## src/rtl/vga_pkg.sv

```systemverilog
// Shared constants for the VGA drawing blocks: command modes, sequencer
// states and default screen geometry.
package vga_pkg;

  localparam logic [1:0] MODE_OUTLINE = 2'd0;
  localparam logic [1:0] MODE_FILLED  = 2'd1;
  localparam logic [1:0] MODE_CLEAR   = 2'd2;

  typedef enum logic [1:0] {
    ST_IDLE = 2'd0,
    ST_RUN  = 2'd1,
    ST_DONE = 2'd2
  } state_t;

  localparam int DEF_X_W      = 8;
  localparam int DEF_Y_W      = 7;
  localparam int DEF_SCREEN_W = 160;
  localparam int DEF_SCREEN_H = 120;

  function automatic int max_int(input int a, input int b);
    return (a > b) ? a : b;
  endfunction

endpackage

```

## src/rtl/raster_scan.sv

```systemverilog
// 2-D raster counter: walks (cx, cy) row by row over a loaded width x height
// area, flagging the final pixel and pixels on the border.
module raster_scan #(
  parameter int CX_W = 8,
  parameter int CY_W = 7
) (
  input  logic            clock,
  input  logic            reset,
  input  logic            load,
  input  logic [CX_W-1:0] width,
  input  logic [CY_W-1:0] height,
  input  logic            advance,
  output logic [CX_W-1:0] cx,
  output logic [CY_W-1:0] cy,
  output logic            last,
  output logic            on_edge
);

  localparam logic [CX_W-1:0] ONE_X = CX_W'(1);
  localparam logic [CY_W-1:0] ONE_Y = CY_W'(1);

  logic [CX_W-1:0] w_q;
  logic [CY_W-1:0] h_q;
  logic            x_end;
  logic            y_end;

  assign x_end   = (cx == w_q - ONE_X);
  assign y_end   = (cy == h_q - ONE_Y);
  assign last    = x_end && y_end;
  assign on_edge = (cx == '0) || x_end || (cy == '0) || y_end;

  always_ff @(posedge clock or posedge reset) begin
    if (reset) begin
      cx  <= '0;
      cy  <= '0;
      w_q <= '0;
      h_q <= '0;
    end else if (load) begin
      cx  <= '0;
      cy  <= '0;
      w_q <= width;
      h_q <= height;
    end else if (advance) begin
      if (x_end) begin
        cx <= '0;
        cy <= cy + ONE_Y;
      end else begin
        cx <= cx + ONE_X;
      end
    end
  end

endmodule

```

## src/rtl/box_plotter.sv

```systemverilog
// Rectangle/clear pixel sequencer feeding vga_adapter: one pixel per clock,
// w*h cycles per command regardless of mode or clipping, done pulse at end.
module box_plotter import vga_pkg::*; #(
  parameter int X_W      = DEF_X_W,
  parameter int Y_W      = DEF_Y_W,
  parameter int COLOUR_W = 3,
  parameter int SIZE_W   = 5,
  parameter int SCREEN_W = DEF_SCREEN_W,
  parameter int SCREEN_H = DEF_SCREEN_H
) (
  input  logic                clock,
  input  logic                reset,
  input  logic                start,
  input  logic [1:0]          mode,
  input  logic [X_W-1:0]      x_in,
  input  logic [Y_W-1:0]      y_in,
  input  logic [SIZE_W-1:0]   w_in,
  input  logic [SIZE_W-1:0]   h_in,
  input  logic [COLOUR_W-1:0] colour_in,
  output logic                busy,
  output logic                done,
  output logic [X_W-1:0]      x,
  output logic [Y_W-1:0]      y,
  output logic [COLOUR_W-1:0] colour,
  output logic                plot
);

  // Counters must hold a full-screen CLEAR, not just the largest box.
  localparam int CX_W = max_int(SIZE_W, $clog2(SCREEN_W + 1));
  localparam int CY_W = max_int(SIZE_W, $clog2(SCREEN_H + 1));
  localparam int SX_W = max_int(X_W, CX_W) + 1;
  localparam int SY_W = max_int(Y_W, CY_W) + 1;

  state_t              state;
  logic [1:0]          mode_q;
  logic [X_W-1:0]      ox_q;
  logic [Y_W-1:0]      oy_q;
  logic [COLOUR_W-1:0] col_q;

  logic            is_clear;
  logic            load;
  logic            advance;
  logic [CX_W-1:0] ld_w;
  logic [CY_W-1:0] ld_h;
  logic [CX_W-1:0] cx;
  logic [CY_W-1:0] cy;
  logic            last;
  logic            on_edge;
  logic [SX_W-1:0] sum_x;
  logic [SY_W-1:0] sum_y;
  logic            plot_ok;

  assign is_clear = (mode == MODE_CLEAR);
  assign load     = (state == ST_IDLE) && start;
  assign advance  = (state == ST_RUN);
  assign ld_w     = is_clear ? CX_W'(SCREEN_W) : CX_W'(w_in);
  assign ld_h     = is_clear ? CY_W'(SCREEN_H) : CY_W'(h_in);

  raster_scan #(
    .CX_W (CX_W),
    .CY_W (CY_W)
  ) u_scan (
    .clock   (clock),
    .reset   (reset),
    .load    (load),
    .width   (ld_w),
    .height  (ld_h),
    .advance (advance),
    .cx      (cx),
    .cy      (cy),
    .last    (last),
    .on_edge (on_edge)
  );

  // Sums carry one extra bit so off-screen clipping never sees a wrapped value.
  assign sum_x   = SX_W'(ox_q) + SX_W'(cx);
  assign sum_y   = SY_W'(oy_q) + SY_W'(cy);
  assign plot_ok = ((mode_q != MODE_OUTLINE) || on_edge)
                && (sum_x < SX_W'(SCREEN_W))
                && (sum_y < SY_W'(SCREEN_H));

  always_ff @(posedge clock or posedge reset) begin
    if (reset) begin
      state  <= ST_IDLE;
      busy   <= 1'b0;
      done   <= 1'b0;
      plot   <= 1'b0;
      x      <= '0;
      y      <= '0;
      colour <= '0;
      mode_q <= '0;
      ox_q   <= '0;
      oy_q   <= '0;
      col_q  <= '0;
    end else begin
      case (state)
        ST_IDLE: begin
          busy <= 1'b0;
          done <= 1'b0;
          plot <= 1'b0;
          if (start) begin
            mode_q <= (mode == 2'd3) ? MODE_FILLED : mode;
            ox_q   <= is_clear ? '0 : x_in;
            oy_q   <= is_clear ? '0 : y_in;
            col_q  <= colour_in;
            if (!is_clear && (w_in == '0 || h_in == '0))
              state <= ST_DONE;
            else
              state <= ST_RUN;
          end
        end
        ST_RUN: begin
          busy   <= 1'b1;
          plot   <= plot_ok;
          x      <= sum_x[X_W-1:0];
          y      <= sum_y[Y_W-1:0];
          colour <= col_q;
          if (last)
            state <= ST_DONE;
        end
        ST_DONE: begin
          busy  <= 1'b0;
          plot  <= 1'b0;
          done  <= 1'b1;
          state <= ST_IDLE;
        end
        default: state <= ST_IDLE;
      endcase
    end
  end

endmodule

```

## config.mk

```make
export PLATFORM = ihp-sg13g2
export DESIGN_NAME = box_plotter
export DESIGN_NICKNAME = d
export VERILOG_FILES = /design/src/rtl/vga_pkg.sv /design/src/rtl/raster_scan.sv /design/src/rtl/box_plotter.sv
export SDC_FILE = /design/constraint.sdc
export NUM_CORES = 1
export LEC_CHECK = 0
export ABC_AREA = 1
export BUFFER_PORTS_ARGS = -buffer_cell sg13g2_buf_4
export CORE_UTILIZATION = 51
export CTS_BUF_LIST = sg13g2_buf_4 sg13g2_buf_8 sg13g2_buf_16
export DETAILED_ROUTE_END_ITERATION = 8
export PLACE_DENSITY = 0.76
export SLEW_MARGIN = 5
export SYNTH_ARGS = -nofsm -noshare
export SYNTH_HDL_FRONTEND = slang
export SYNTH_SLANG_ARGS = --single-unit
```

## constraint.sdc

```tcl
create_clock -name clock -period 1.8 [get_ports clock]
set_clock_uncertainty 0.1 [all_clocks]
set_input_delay 0.27 -clock clock [delete_from_list [all_inputs] [get_ports clock]]
set_output_delay 0.27 -clock clock [all_outputs]
set_load 0.005 [all_outputs]
```

Yosys cells after proc, flatten, opt, wreduce, memory -nomap -nowiden
Index checks and enable logic that the tools add are counted.

operators by class
  $add $sub $neg = 6
  magnitude comparators = 2
  equality and inequality tests = 8
  muxes and demuxes = 18
  reductions and logical operators = 25

operators with widths
  operator                                                               number
  8-bit two-way mux                                                      5
  7-bit two-way mux                                                      5
  5-bit logical NOT                                                      2
  2-bit nonzero test                                                     5
  8-bit by 8-bit adder with 9-bit output                                 1
  9-bit by 8-bit < comparator with 1-bit output, second input constant   1
  7-bit by 7-bit adder with 8-bit output                                 1
  8-bit by 1-bit adder with 8-bit output, second input constant          1
  8-bit equality test                                                    1
  8-bit logical NOT                                                      1
  8-bit by 7-bit < comparator with 1-bit output, second input constant   1
  2-bit two-way mux                                                      4
  8-bit by 1-bit subtractor with 8-bit output, second input constant     1
  7-bit by 1-bit adder with 7-bit output, second input constant          1
  7-bit equality test                                                    1
  7-bit logical NOT                                                      1
  7-bit by 1-bit subtractor with 7-bit output, second input constant     1
  2-bit equality test, second input constant                             3
  1-bit case mux with 2 select lines                                     3
  2-bit AND reduction                                                    3
  1-bit logical AND                                                      5
  1-bit logical OR                                                       5
  2-bit case mux with 2 select lines                                     1
  2-bit by 1-bit equality test with 1-bit output, second input constant  1
  other kinds (5)                                                        5

storage, ports and cells
  flip-flop bits (word level) = 73
  input bits = 33
  logic and storage cells = 74

Depth between registers and ports, before layout
Gate-level depths: netlist of the first run.

  depth in word-level cells = 9
  mapped depth = 17

Cells and area by module
Synthesis of the first run repeated with hierarchy kept, for this count alone.

unflattened totals
  cell total of the unflattened synthesis = 501
  area total of the unflattened synthesis = 7,477.1 µm²

modules (own cells, without submodules)
  module       instances  cells each  area each (µm²)  seq. area each (µm²)
  box_plotter  1          262         4,107.8          2,106.5
  raster_scan  1          239         3,369.3          1,469.7

Worst setup path before layout of the first run
Ideal clock, no wire load.

  kind = register to register
  start point = register u_scan.w_q[1]
  end point = register u_scan.cy[3]
  arrival time = 1,146 ps
  data required time = 1,579 ps
  path slack = 433 ps
  stages on the path, launching flop included = 14
  clock period less this slack = 1,367 ps
  path through = dfrbpq_1 > nor2_2 > nand2b_2 > nor2_2 > nand2b_2 > xnor2_1 > xnor2_1 > nor2_2 > nand2_2 > nand2_2 > nand2_2 > nor4_2 > nor2_1 > nor2_1

between the ends
  word-level cells in the longest chain between the ends = 4

RTL lines
  element                                      line               RTL
  from (decl)                                  raster_scan.sv:22  logic [CX_W-1:0] w_q;
  from (signal assigned)                       raster_scan.sv:41  w_q <= width;
  8-bit by 1-bit subtractor with 8-bit output  raster_scan.sv:27  assign x_end = (cx == w_q - ONE_X);
  8-bit equality test                          raster_scan.sv:27
  2-bit nonzero test (no line)                 --
  2-bit AND reduction (no line)                --
  to (signal assigned)                         raster_scan.sv:46  cy <= cy + ONE_Y;
  to (decl)                                    raster_scan.sv:14  output logic [CY_W-1:0] cy,

No other way between the ends.
A chain may end at the register's enable or synchronous reset.

Final worst setup path of the first run
  start point = register u_scan.cx[1]
  end point = register u_scan.cy[3]

between the ends
  word-level cells in the longest chain between the ends = 3

RTL lines
  element                        line               RTL
  from (decl)                    raster_scan.sv:13  output logic [CX_W-1:0] cx,
  from (signal assigned)         raster_scan.sv:48  cx <= cx + ONE_X;
  8-bit equality test            raster_scan.sv:27
  2-bit nonzero test (no line)   --
  2-bit AND reduction (no line)  --

No other way between the ends.

==> results of run 1 <==
## metal layers
layer	vias up	routed length [µm]
Metal1	1777	-
Metal2	1420	6990
Metal3	64	5100
Metal4	4	202
Metal5	-	11
## synth_stat cells (4+ instances only)
cell type / instances / share of area (%)
nor2_2: 7 / 1.1
nand2b_2: 4 / 0.85
a21oi_1: 30 / 4.0
nor4_1: 4 / 0.64
nor3_1: 8 / 1.1
nand3_1: 18 / 2.4
inv_1: 62 / 4.9
nor2b_1: 5 / 0.66
dfrbpq_1: 68 / 49
nand2b_1: 4 / 0.53
o21ai_1: 41 / 5.4
xor2_1: 12 / 2.5
buf_1: 15 / 1.6
nand2_2: 10 / 1.6
nor2_1: 49 / 5.2
xnor2_1: 20 / 4.2
nand2_1: 88 / 9.3
## worst max-delay path, delay by kind of cell, from the launching register on
family	cells	cell delay, ns
AND/OR/NAND/NOR	10	0.86
flip-flops	1	0.26
XOR/XNOR	1	0.17
buffers and inverters	1	0.05
AO/OA/AOI/OAI	1	0.04
## sequential cells by signal, summed over array words and instances, names as in the netlist
name,count
col_q,3
busy,1
u_scan.w_q,5
oy_q,7
u_scan.cx,8
ox_q,8
mode_q,2
y,7
state,2
u_scan.h_q,5
u_scan.cy,7
done,1
colour,3
x,8
plot,1
## final timing paths
check | from | endpoint | slack (ns) | cells past startpoint
max reg2reg | u_scan.cx[1]$_DFFE_PP0P_ | u_scan.cy[3]$_DFFE_PP0P_ | 0.20 | 13
min | mode[1] | u_scan.h_q[3]$_DFFE_PP0P_ | 0.04 | 5
max | u_scan.cx[1]$_DFFE_PP0P_ | u_scan.cy[3]$_DFFE_PP0P_ | 0.20 | 13
min in group asynchronous | reset | oy_q[4]$_DFFE_PP0P_ | 0.09 | 2
min reg2reg | mode_q[0]$_DFFE_PP0P_ | mode_q[0]$_DFFE_PP0P_ | 0.20 | 2
max in group asynchronous | reset | x[3]$_DFFE_PP0P_ | 1.10 | 4
## area by class of cell
type,count,area share (%)
clock buffer,17,8.31
inverter,65,4.11
timing repair buffer,111,16.4
multi-input combinational,318,33.0
sequential,68,37.4
clock inverter,12,0.733
## cell families after synthesis
logic type | synth area share [%]
buffers and inverters | 8.45
muxes | 0.530
DFF | 48.6
and+or+nand+nor | 24.9
AOI/OAI and AO/OA | 10.7
xor gates and xnor gates | 6.78
## stage by stage
stage               total power, mW  worst slack, ns  instances  hold slack, ns
global placement               2.02            0.296        533           0.178
CTS                            3.98            0.200        591          0.0353
global route                   4.06           0.0506        591          0.0707
detailed placement             2.03            0.230        533           0.191
floorplan                      1.98           0.0345        472           0.169
finish                         3.96            0.197        591          0.0449
## where the power goes
group	switching, mW	internal (mW)
Sequential	0	1.93
Clock	0.542	1.38
Combinational	0.0384	0.0725
Total	0.580	3.38
## what timing repair did
| item | 4_1_cts | 5_1_grt |
|---|---|---|
| endpoints found under the hold margin | 29 | 0 |
| setup endpoints to repair | 0 | 0 |
| hold buffers | 29 | 0 |
==> impl_results.md, run 1 <==
- Htree depth: 4
- Detail Route Antenna Nets: 0
- Ys Warns: 1
- Pins over their fanout limit: 1
- Distinct cells, synth: 32
- Mapped Nets: 505
- Post-synthesis cell area: ~6900 µm²
- Critical path startpoint category: flop
- Clock root buffer: buf_4
- Slowest stage delay, CP: 0.26 ns
- TritonCTS Buffers: 17
- First-pass GRT wire length: 20.1 mm
- DRT Pass-1 Iters: 4
- DRT Wirelength: 12.3 mm
- Fillers: 618
- Ant. Diodes: 0
- Leak pwr: 335 nW
- Final Setup Violations: 0
- Slew @ Worst Pin: 0.327 ns
- Tot GR Track Use: 7.82%
- Crit end category: flop
- Gr ovfl total: 0
- Synth Register Bits: just under 70
- Failing checks: max-fanout violations
- Final Instance Area: 8910 µm²
- Setup TNS: 0 ns
- Max-cap violations: 0
- Num Clock Sinks: 68
- Commonest non-fill, non-tap cell in the layout: nand2_1
- Initial Util: about 52%
- Largest net degree at the start of global routing: 17
- N_taps: 0
- Remaining DRCs: 0
- Post-DP HPWL: 9.04 mm
- Final GP Congestion: 0.496
- Gr busiest metal: Metal2
- Tmin final: between 1.5 and 2 ns
- Cell Rows: 30
- Crit-path slowest cell: dfrbpq_1
- Register area: between 3000 and 4000 µm²
- RSZ-0062 raised after global routing: false
- Multi-input gate area: 2940 µm²
- Commonest non-fill, non-tap cells in the layout: 88 x nand2_1, 74 x inv_1, 68 x dfrbpq_1, 54 x buf_4, 49 x nor2_1
- CP cell instances: xor2_1 > inv_1 > o21ai_1 > nand3_1 > nor2_1 > nand2_1 > nor2_2 > nand2_2 > nand2_2 > nand2_2 > nor4_2 > nor2_1 > nor2_1
- Nets@finish: 614
- Ys flop type: dfrbpq_1
- Metal3 capacity usage during global routing: 11.8%
- Metal2 usage: 20.4%
- Seq/Total Area, Yosys: about half
- Cell count after synthesis: 472
- Number of global-route vias before repair: 3291
- CTS tree: built
- Crit path DAT: 1.83 ns
- Via Count: 3265
- Final core utilization: 68.2%
- GR Util Metal4: 0%
- Slew Limit Fails: 0
- P&R area growth vs syn: 30.0%
- CTS resizes: 0
- Worst Path Max Fanout: 7
- Worst Hold Class: primary input to flop
- Status: finished with violations
- I/O pin cnt: 54
- Post-DR wirelength/cell: 20.8 µm
- Initial DRC Count: 205
- Syn avg cell area: 14.5 µm²
- Crit path kind: flop to flop
- Clock buffer depth: 2
- Count of input and output buffers: 53
- Post-CTS Setup Bufs: 0
- Critical Path RT: slightly above 2 ns
- Core area: 13100 µm²
- Drt via density: 5.52
- Placed Area: ~7600 µm²
- Cell area power density: 445 nW/µm²
- Hold Fails Final Rpt: 0
- Slew HR: 87.0%
- Die area: between 20000 and 25000 µm²
- Clock transition at path regs: about 0.04 ns
- Peak supply drop: 9.36 mV
- Initial antenna violation count: 0
- Die Wd: 151 µm
- FMAX: 624 MHz
- Final worst-path cycle share: between 80 and 90%
- Layout cell share with drive strength beyond 1: 16.9%
- Die span in y: 151 µm
- Clock Latency Late Sink: 0.45 ns
(Power assumes the default switching activity.)
==> inputs of run 2 (changes only) <==
- CTS_BUF_LIST: sg13g2_buf_4 sg13g2_buf_8 sg13g2_buf_16 -> sg13g2_buf_4 sg13g2_buf_8
==> run 2 against run 1 <==
Compared with the run above:
- the flow still finishes with violations (max-fanout violations)
- maximum frequency grew 0.86%
- sequential share of layout area increased by 2.3 points
- power down 20%
- clock power down 42%
- design area is 5.7% lower
- utilization decreased by 3.9 points
- sequential power about the same
- critical path type unchanged
- largest cell class unchanged
==> impl_results.md, run 2 (synthesis results as in run 1) <==
- Status: finished with violations (unchanged)
- Failing checks: max-fanout violations (unchanged)
- Pins over their fanout limit: 1 (unchanged)
- FMAX: 629 MHz (was 624 MHz)
- Nets@finish: 604 (was 614)
- Commonest non-fill, non-tap cell in the layout: nand2_1 (unchanged)
- Final core utilization: 64.3% (was 68.2%)
- Worst Hold Class: primary input to flop (unchanged)
- Slew @ Worst Pin: 0.237 ns (was 0.327 ns)
- I/O pin cnt: 54 (unchanged)
- P&R area growth vs syn: 22.5% (was 30.0%)
- Clock root buffer: buf_4 (unchanged)
- Placed Area: 7630 µm² (unchanged)
- CTS resizes: 0 (unchanged)
- Layout cell share with drive strength beyond 1: 17.2% (was 16.9%)
- Crit path kind: flop to flop (unchanged)
- Remaining DRCs: 0 (unchanged)
- HP Start: h_in[1] (was mode[1])
- Peak supply drop: 6.06 mV (was 9.36 mV)
- Reg-to-Reg Start: u_scan.cx[1]$_DFFE_PP0P_ (unchanged)
- Core area: 13100 µm² (unchanged)
- Tmin final: 1.59 ns (was 1.60 ns)
- Final Setup Violations: 0 (unchanged)
- CTS tree: built (unchanged)
- Leak pwr: 349 nW (was 335 nW)
- Setup TNS: 0 ns (unchanged)
- Biggest regs: ox_q (8), u_scan.cx (8), x (8) (unchanged)
- DRT Pass-1 Iters: 4 (unchanged)
- Final worst-path cycle share: 88.3% (was 89.1%)
- Crit path DAT: 1.70 ns (was 1.83 ns)
- Num Clock Sinks: 68 (unchanged)
- Launch point of the critical path: u_scan.cx[1]$_DFFE_PP0P_ (unchanged)
- Number of global-route vias before repair: 3240 (was 3291)
- RSZ-0062 raised after global routing: false (unchanged)
- Cell area power density: 376 nW/µm² (was 445 nW/µm²)
- Final GP Congestion: 0.496 (unchanged)
- Post-CTS Setup Bufs: 0 (unchanged)
- Crit end category: flop (unchanged)
- Die area: 22800 µm² (unchanged)
- Count of input and output buffers: 53 (unchanged)
- Clock buffer depth: 2 (unchanged)
- Largest net degree at the start of global routing: 17 (unchanged)
- First-pass GRT wire length: 19.4 mm (was 20.1 mm)
- Ant. Diodes: 0 (unchanged)
- Cell Rows: 30 (unchanged)
- Via Count: 3162 (was 3265)
- Final Instance Area: 8400 µm² (was 8910 µm²)
- Drt via density: 5.44 (was 5.52)
- TritonCTS Buffers: 17 (unchanged)
- Fillers: 671 (was 618)
- N_taps: 0 (unchanged)
- Post-DR wirelength/cell: 20.2 µm (was 20.8 µm)
- DRT Wirelength: 11.8 mm (was 12.3 mm)
- Tot GR Track Use: 7.52% (was 7.82%)
- Clock Latency Late Sink: 0.33 ns (was 0.45 ns)
- Critical Path RT: 1.91 ns (was 2.03 ns)
- Initial antenna violation count: 0 (unchanged)
- Worst Path Max Fanout: 7 (unchanged)
- Initial Util: 52.5% (unchanged)
- Clock transition at path regs: 0.03 ns (was 0.04 ns)
- Htree depth: 4 (unchanged)
- Post-DP HPWL: 9.04 mm (unchanged)
- Gr ovfl total: 0 (unchanged)
- Initial DRC Count: 212 (was 205)
- Hold Fails Final Rpt: 0 (unchanged)
- Critical path startpoint category: flop (unchanged)
- Max-cap violations: 0 (unchanged)
- Die Wd: 151 µm (unchanged)
- Slew Limit Fails: 0 (unchanged)
- Slew HR: 90.6% (was 87.0%)
- Commonest non-fill, non-tap cells in the layout: 88 x nand2_1, 74 x inv_1, 68 x dfrbpq_1, 54 x buf_4, 49 x nor2_1 (unchanged)
- Die span in y: 151 µm (unchanged)
- Detail Route Antenna Nets: 0 (unchanged)
## run 2: stage by stage
stage | cells | hold WS, ns | setup WS (ns) | power [mW]
after floorplan | 472 | 0.169 | 0.0345 | 1.98
after global placement | 533 | 0.178 | 0.296 | 2.02
after detailed placement | 533 | 0.191 | 0.230 | 2.03
after CTS | 578 | 0.00172 | 0.216 | 3.17
after global routing | 581 | 0.00126 | 0.0530 | 3.25
final | 581 | 0.0240 | 0.210 | 3.15
## run 2: final timing paths
path,endpoint,slack [ns],cells after the start
max in group asynchronous,x[3]$_DFFE_PP0P_,0.98,4
min in group asynchronous,oy_q[4]$_DFFE_PP0P_,0.21,2
max reg2reg,u_scan.cy[3]$_DFFE_PP0P_,0.21,13
max,u_scan.cy[3]$_DFFE_PP0P_,0.21,13
min,u_scan.h_q[1]$_DFFE_PP0P_,0.02,3
min reg2reg,mode_q[0]$_DFFE_PP0P_,0.20,2
## run 2: critical path, stage by stage, from the launching register on
cell,delay (ns)
dfrbpq_1,0.26
xor2_1,0.17
inv_1,0.05
o21ai_1,0.04
nand3_1,0.08
nor2_1,0.06
nand2_1,0.07
nor2_2,0.07
nand2_2,0.12
nand2_2,0.06
nand2_2,0.12
nor4_2,0.15
nor2_1,0.06
nor2_1,0.07
## run 2: per-layer routing
metal   wire [µm]  share of wire [%]  track usage [%]
Metal2       6520                 55             19.6
Metal3       5020                 43             11.4
Metal4        223                1.9                0
Metal5          0                  0                0
## run 2: timing repair
| item | CTS | global route |
|---|---|---|
| endpoints found under the setup margin | 0 | 0 |
| hold buffers | 16 | 3 |
| endpoints found under the hold margin | 16 | 3 |
## run 2: final cells by class
type                            instances  area, µm²  area share [%]
Sequential cell                        68       3330            39.7
Inverter                               65        367            4.37
Multi-Input combinational cell        318       2940            35.1
Timing Repair Buffer                  101       1300            15.5
Clock inverter                         12       65.3           0.778
Clock buffer                           17        392            4.67
## run 2: where the power goes
group,switching (mW),internal [mW],total [mW]
combinational,0.0354,0.0609,0.0964
sequential,0,1.94,1.94
clock,0.431,0.689,1.12
total,0.466,2.69,3.15
==> inputs of run 3 (changes only) <==
- PLACE_DENSITY: 0.76 -> 0.84
==> run 3 against run 2 <==
Compared with the run above:
- the run still ends with max-fanout violations unresolved
- sequential power hardly changed
- sequential share of layout area up 0.15 points
- global-route usage fell by 0.053 points
- setup slack worse by 0.0095 ns
- power is 0.28% lower
- critical path depth did not move
- wire length up 0.13%
- combinational power shrank 2%
- die area stayed put
- flip-flop and latch count did not move
- register-to-register slack hardly changed
- design area is 0.37% lower
- largest cell class unchanged
- largest power group unchanged
==> impl_results.md, run 3 (synthesis results as in run 1) <==
- HP Start: colour_in[1] (was h_in[1])
- Core area: 13100 µm² (unchanged)
- Commonest non-fill, non-tap cells in the layout: 88 x nand2_1, 74 x inv_1, 68 x dfrbpq_1, 54 x buf_4, 49 x nor2_1 (unchanged)
- Die Wd: 151 µm (unchanged)
- Slowest stage delay, CP: 0.26 ns (about the same)
- Post-route insts no fill: 576 (was 581)
- Post-Place Setup Slack: 0.254 ns (was 0.230 ns)
- Layout cell share with drive strength beyond 1: 17.9% (was 17.2%)
- CP cell instances: xor2_1 > inv_1 > o21ai_1 > nand3_1 > nor2_1 > nand2_1 > nor2_2 > nand2_2 > nand2_2 > nand2_2 > nor2_2 > a21oi_1 > nor3_1 (was xor2_1 > inv_1 > o21ai_1 > nand3_1 > nor2_1 > nand2_1 > nor2_2 > nand2_2 > nand2_2 > nand2_2 > nor4_2 > nor2_1 > nor2_1)
- Cell mode on critical path: nand2_2
- Internal power: 2.69 mW (about the same)
- Tmin final: 1.60 ns (was 1.59 ns)
- Num Clock Sinks: 68 (unchanged)
- Detail Route Antenna Nets: 0 (unchanged)
- Status: finished with violations (unchanged)
- DRT Wirelength: 11.8 mm (about the same)
- Die span in y: 151 µm (unchanged)
- Clock Latency Late Sink: 0.33 ns (about the same)
- Largest net degree at the start of global routing: 17 (unchanged)
- Via Count: 3237 (was 3162)
- Tot GR Track Use: 7.47% (was 7.52%)
- Nets@finish: 599 (was 604)
- Metal4 WL post-DR: 403 µm (was 223 µm)
- Final worst-path cycle share: 88.8% (was 88.3%)
- P&R area growth vs syn: 22.1% (was 22.5%)
- Drt via density: 5.62 (was 5.44)
- Final Setup Violations: 0 (unchanged)
- I/O pin cnt: 54 (unchanged)
- Count of input and output buffers: 53 (unchanged)
- Slew @ Worst Pin: 0.370 ns (was 0.237 ns)
- Crit end category: flop (unchanged)
- Logic pwr share: 3.0% (was 3.1%)
- Clock transition at path regs: 0.03 ns (about the same)
- Min Hold Slack: 0.0199 ns (was 0.0240 ns)
- Leak pwr: 358 nW (was 349 nW)
- Launch point of the critical path: u_scan.cx[1]$_DFFE_PP0P_ (unchanged)
- Gr ovfl total: 0 (unchanged)
- Ant. Diodes: 0 (unchanged)
- Crit path DAT: 1.70 ns (about the same)
- Post-route Metal2 wirelength: 6.34 mm (was 6.52 mm)
- Cell area power density: 376 nW/µm² (about the same)
- Initial DRC Count: 167 (was 212)
- RSZ-0062 raised after global routing: false (unchanged)
- Placed insts: 528 (was 533)
- Post-DP HPWL: 9.04 mm (about the same)
- CTS tree: built (unchanged)
- Hold Fails Final Rpt: 0 (unchanged)
- Critical path startpoint category: flop (unchanged)
- Crit-path slowest cell: dfrbpq_1 (unchanged)
- Slew Limit Fails: 0 (unchanged)
- Clock root buffer: buf_4 (unchanged)
- Metal3 wire len: 5.03 mm (was 5.02 mm)
- Worst Path Max Fanout: 7 (unchanged)
- Reg-to-Reg Start: u_scan.cx[1]$_DFFE_PP0P_ (unchanged)
- DRT Pass-1 Iters: 4 (unchanged)
- Max-cap violations: 0 (unchanged)
- Critical Path RT: 1.90 ns (was 1.91 ns)
- Crit path kind: flop to flop (unchanged)
- Total design power: 3.14 mW (was 3.15 mW)
- Pins over their fanout limit: 1 (unchanged)
- Clock power frac: 35.4% (was 35.5%)
- Final GP Congestion: 0.490 (was 0.496)
- Remaining DRCs: 0 (unchanged)
- Number of global-route vias before repair: 3181 (was 3240)
- Sw power: 0.458 mW (was 0.466 mW)
- Initial Util: 52.5% (unchanged)
- CTS resizes: 0 (unchanged)
- Commonest non-fill, non-tap cell in the layout: nand2_1 (unchanged)
- Post-DR wirelength/cell: 20.4 µm (was 20.2 µm)
- Worst Hold Class: primary input to flop (unchanged)
- Peak supply drop: 6.93 mV (was 6.06 mV)
- FMAX: 625 MHz (was 629 MHz)
- Clock buffer depth: 2 (unchanged)
- N_taps: 0 (unchanged)
- Initial antenna violation count: 0 (unchanged)
- Slew HR: 85.3% (was 90.6%)
- Cell Rows: 30 (unchanged)
- Htree depth: 4 (unchanged)
- TritonCTS Buffers: 17 (unchanged)
- Failing checks: max-fanout violations (unchanged)
- Switching portion of total power: 14.6% (was 14.8%)
- First-pass GRT wire length: 19.1 mm (was 19.4 mm)
- Sequential power share: 61.6% (was 61.4%)
- Setup TNS: 0 ns (unchanged)
- Die area: 22800 µm² (unchanged)
- Biggest regs: ox_q (8), u_scan.cx (8), x (8) (unchanged)
- PnR worst setup slack: 0.201 ns (was 0.210 ns)
run 3: metrics by stage:
step,instance area (µm²),util (%)
2_1_floorplan,6850,-
3_3_place_gp,7600,58.2
3_5_place_dp,7600,58.2
4_1_cts,8320,63.7
5_1_grt,8360,64.0
6_report,8360,64.0
run 3: power groups by stage:
stage | registers (mW) | clock network, mW | logic (mW)
global route | 1.93 | 1.20 | 0.102
CTS | 1.94 | 1.13 | 0.0909
finish | 1.94 | 1.11 | 0.0947
global placement | 1.95 | 0 | 0.0674
floorplan | 1.96 | 0 | 0.0183
detailed placement | 1.95 | 0 | 0.0687
run 3: routing by layer:
layer	global-route usage, %	part of all wire, %
Metal2	19.3	54
Metal3	11.4	43
Metal4	0	3.4
Metal5	0	0
run 3: critical path, delay by kind of cell (launching register included):
kind / cells / cell delay [ns]
buffers and inverters: 1 / 0.05
DFF: 1 / 0.26
and+or+nand+nor: 9 / 0.77
AOI/OAI and AO/OA: 2 / 0.13
xor gates and xnor gates: 1 / 0.17
run 3: worst paths after layout:
| kind | cells past startpoint | to | slack (ns) |
|---|---|---|---|
| worst max-delay path | 13 | u_scan.cy[2]$_DFFE_PP0P_ | 0.20 |
| worst min-delay path | 3 | col_q[1]$_DFFE_PP0P_ | 0.02 |
| worst max register to register | 13 | u_scan.cy[2]$_DFFE_PP0P_ | 0.20 |
| worst min register to register | 2 | col_q[0]$_DFFE_PP0P_ | 0.19 |
| max in group asynchronous | 4 | u_scan.cy[1]$_DFFE_PP0P_ | 0.97 |
| min in group asynchronous | 2 | y[4]$_DFFE_PP0P_ | 0.21 |
run 3: area by class of cell:
type,instances,area [µm²]
fillers,647,4700
repair buffers,96,1270
clock inverters,12,65.3
multi-input cells,318,2940
clock buffers,17,392
inverters,65,367
flip-flops and latches,68,3330
run 3: what timing repair did:
action                                 CTS  global route
setup buffers                            0             0
endpoints found under the hold margin   16             3
hold buffers                            16             3
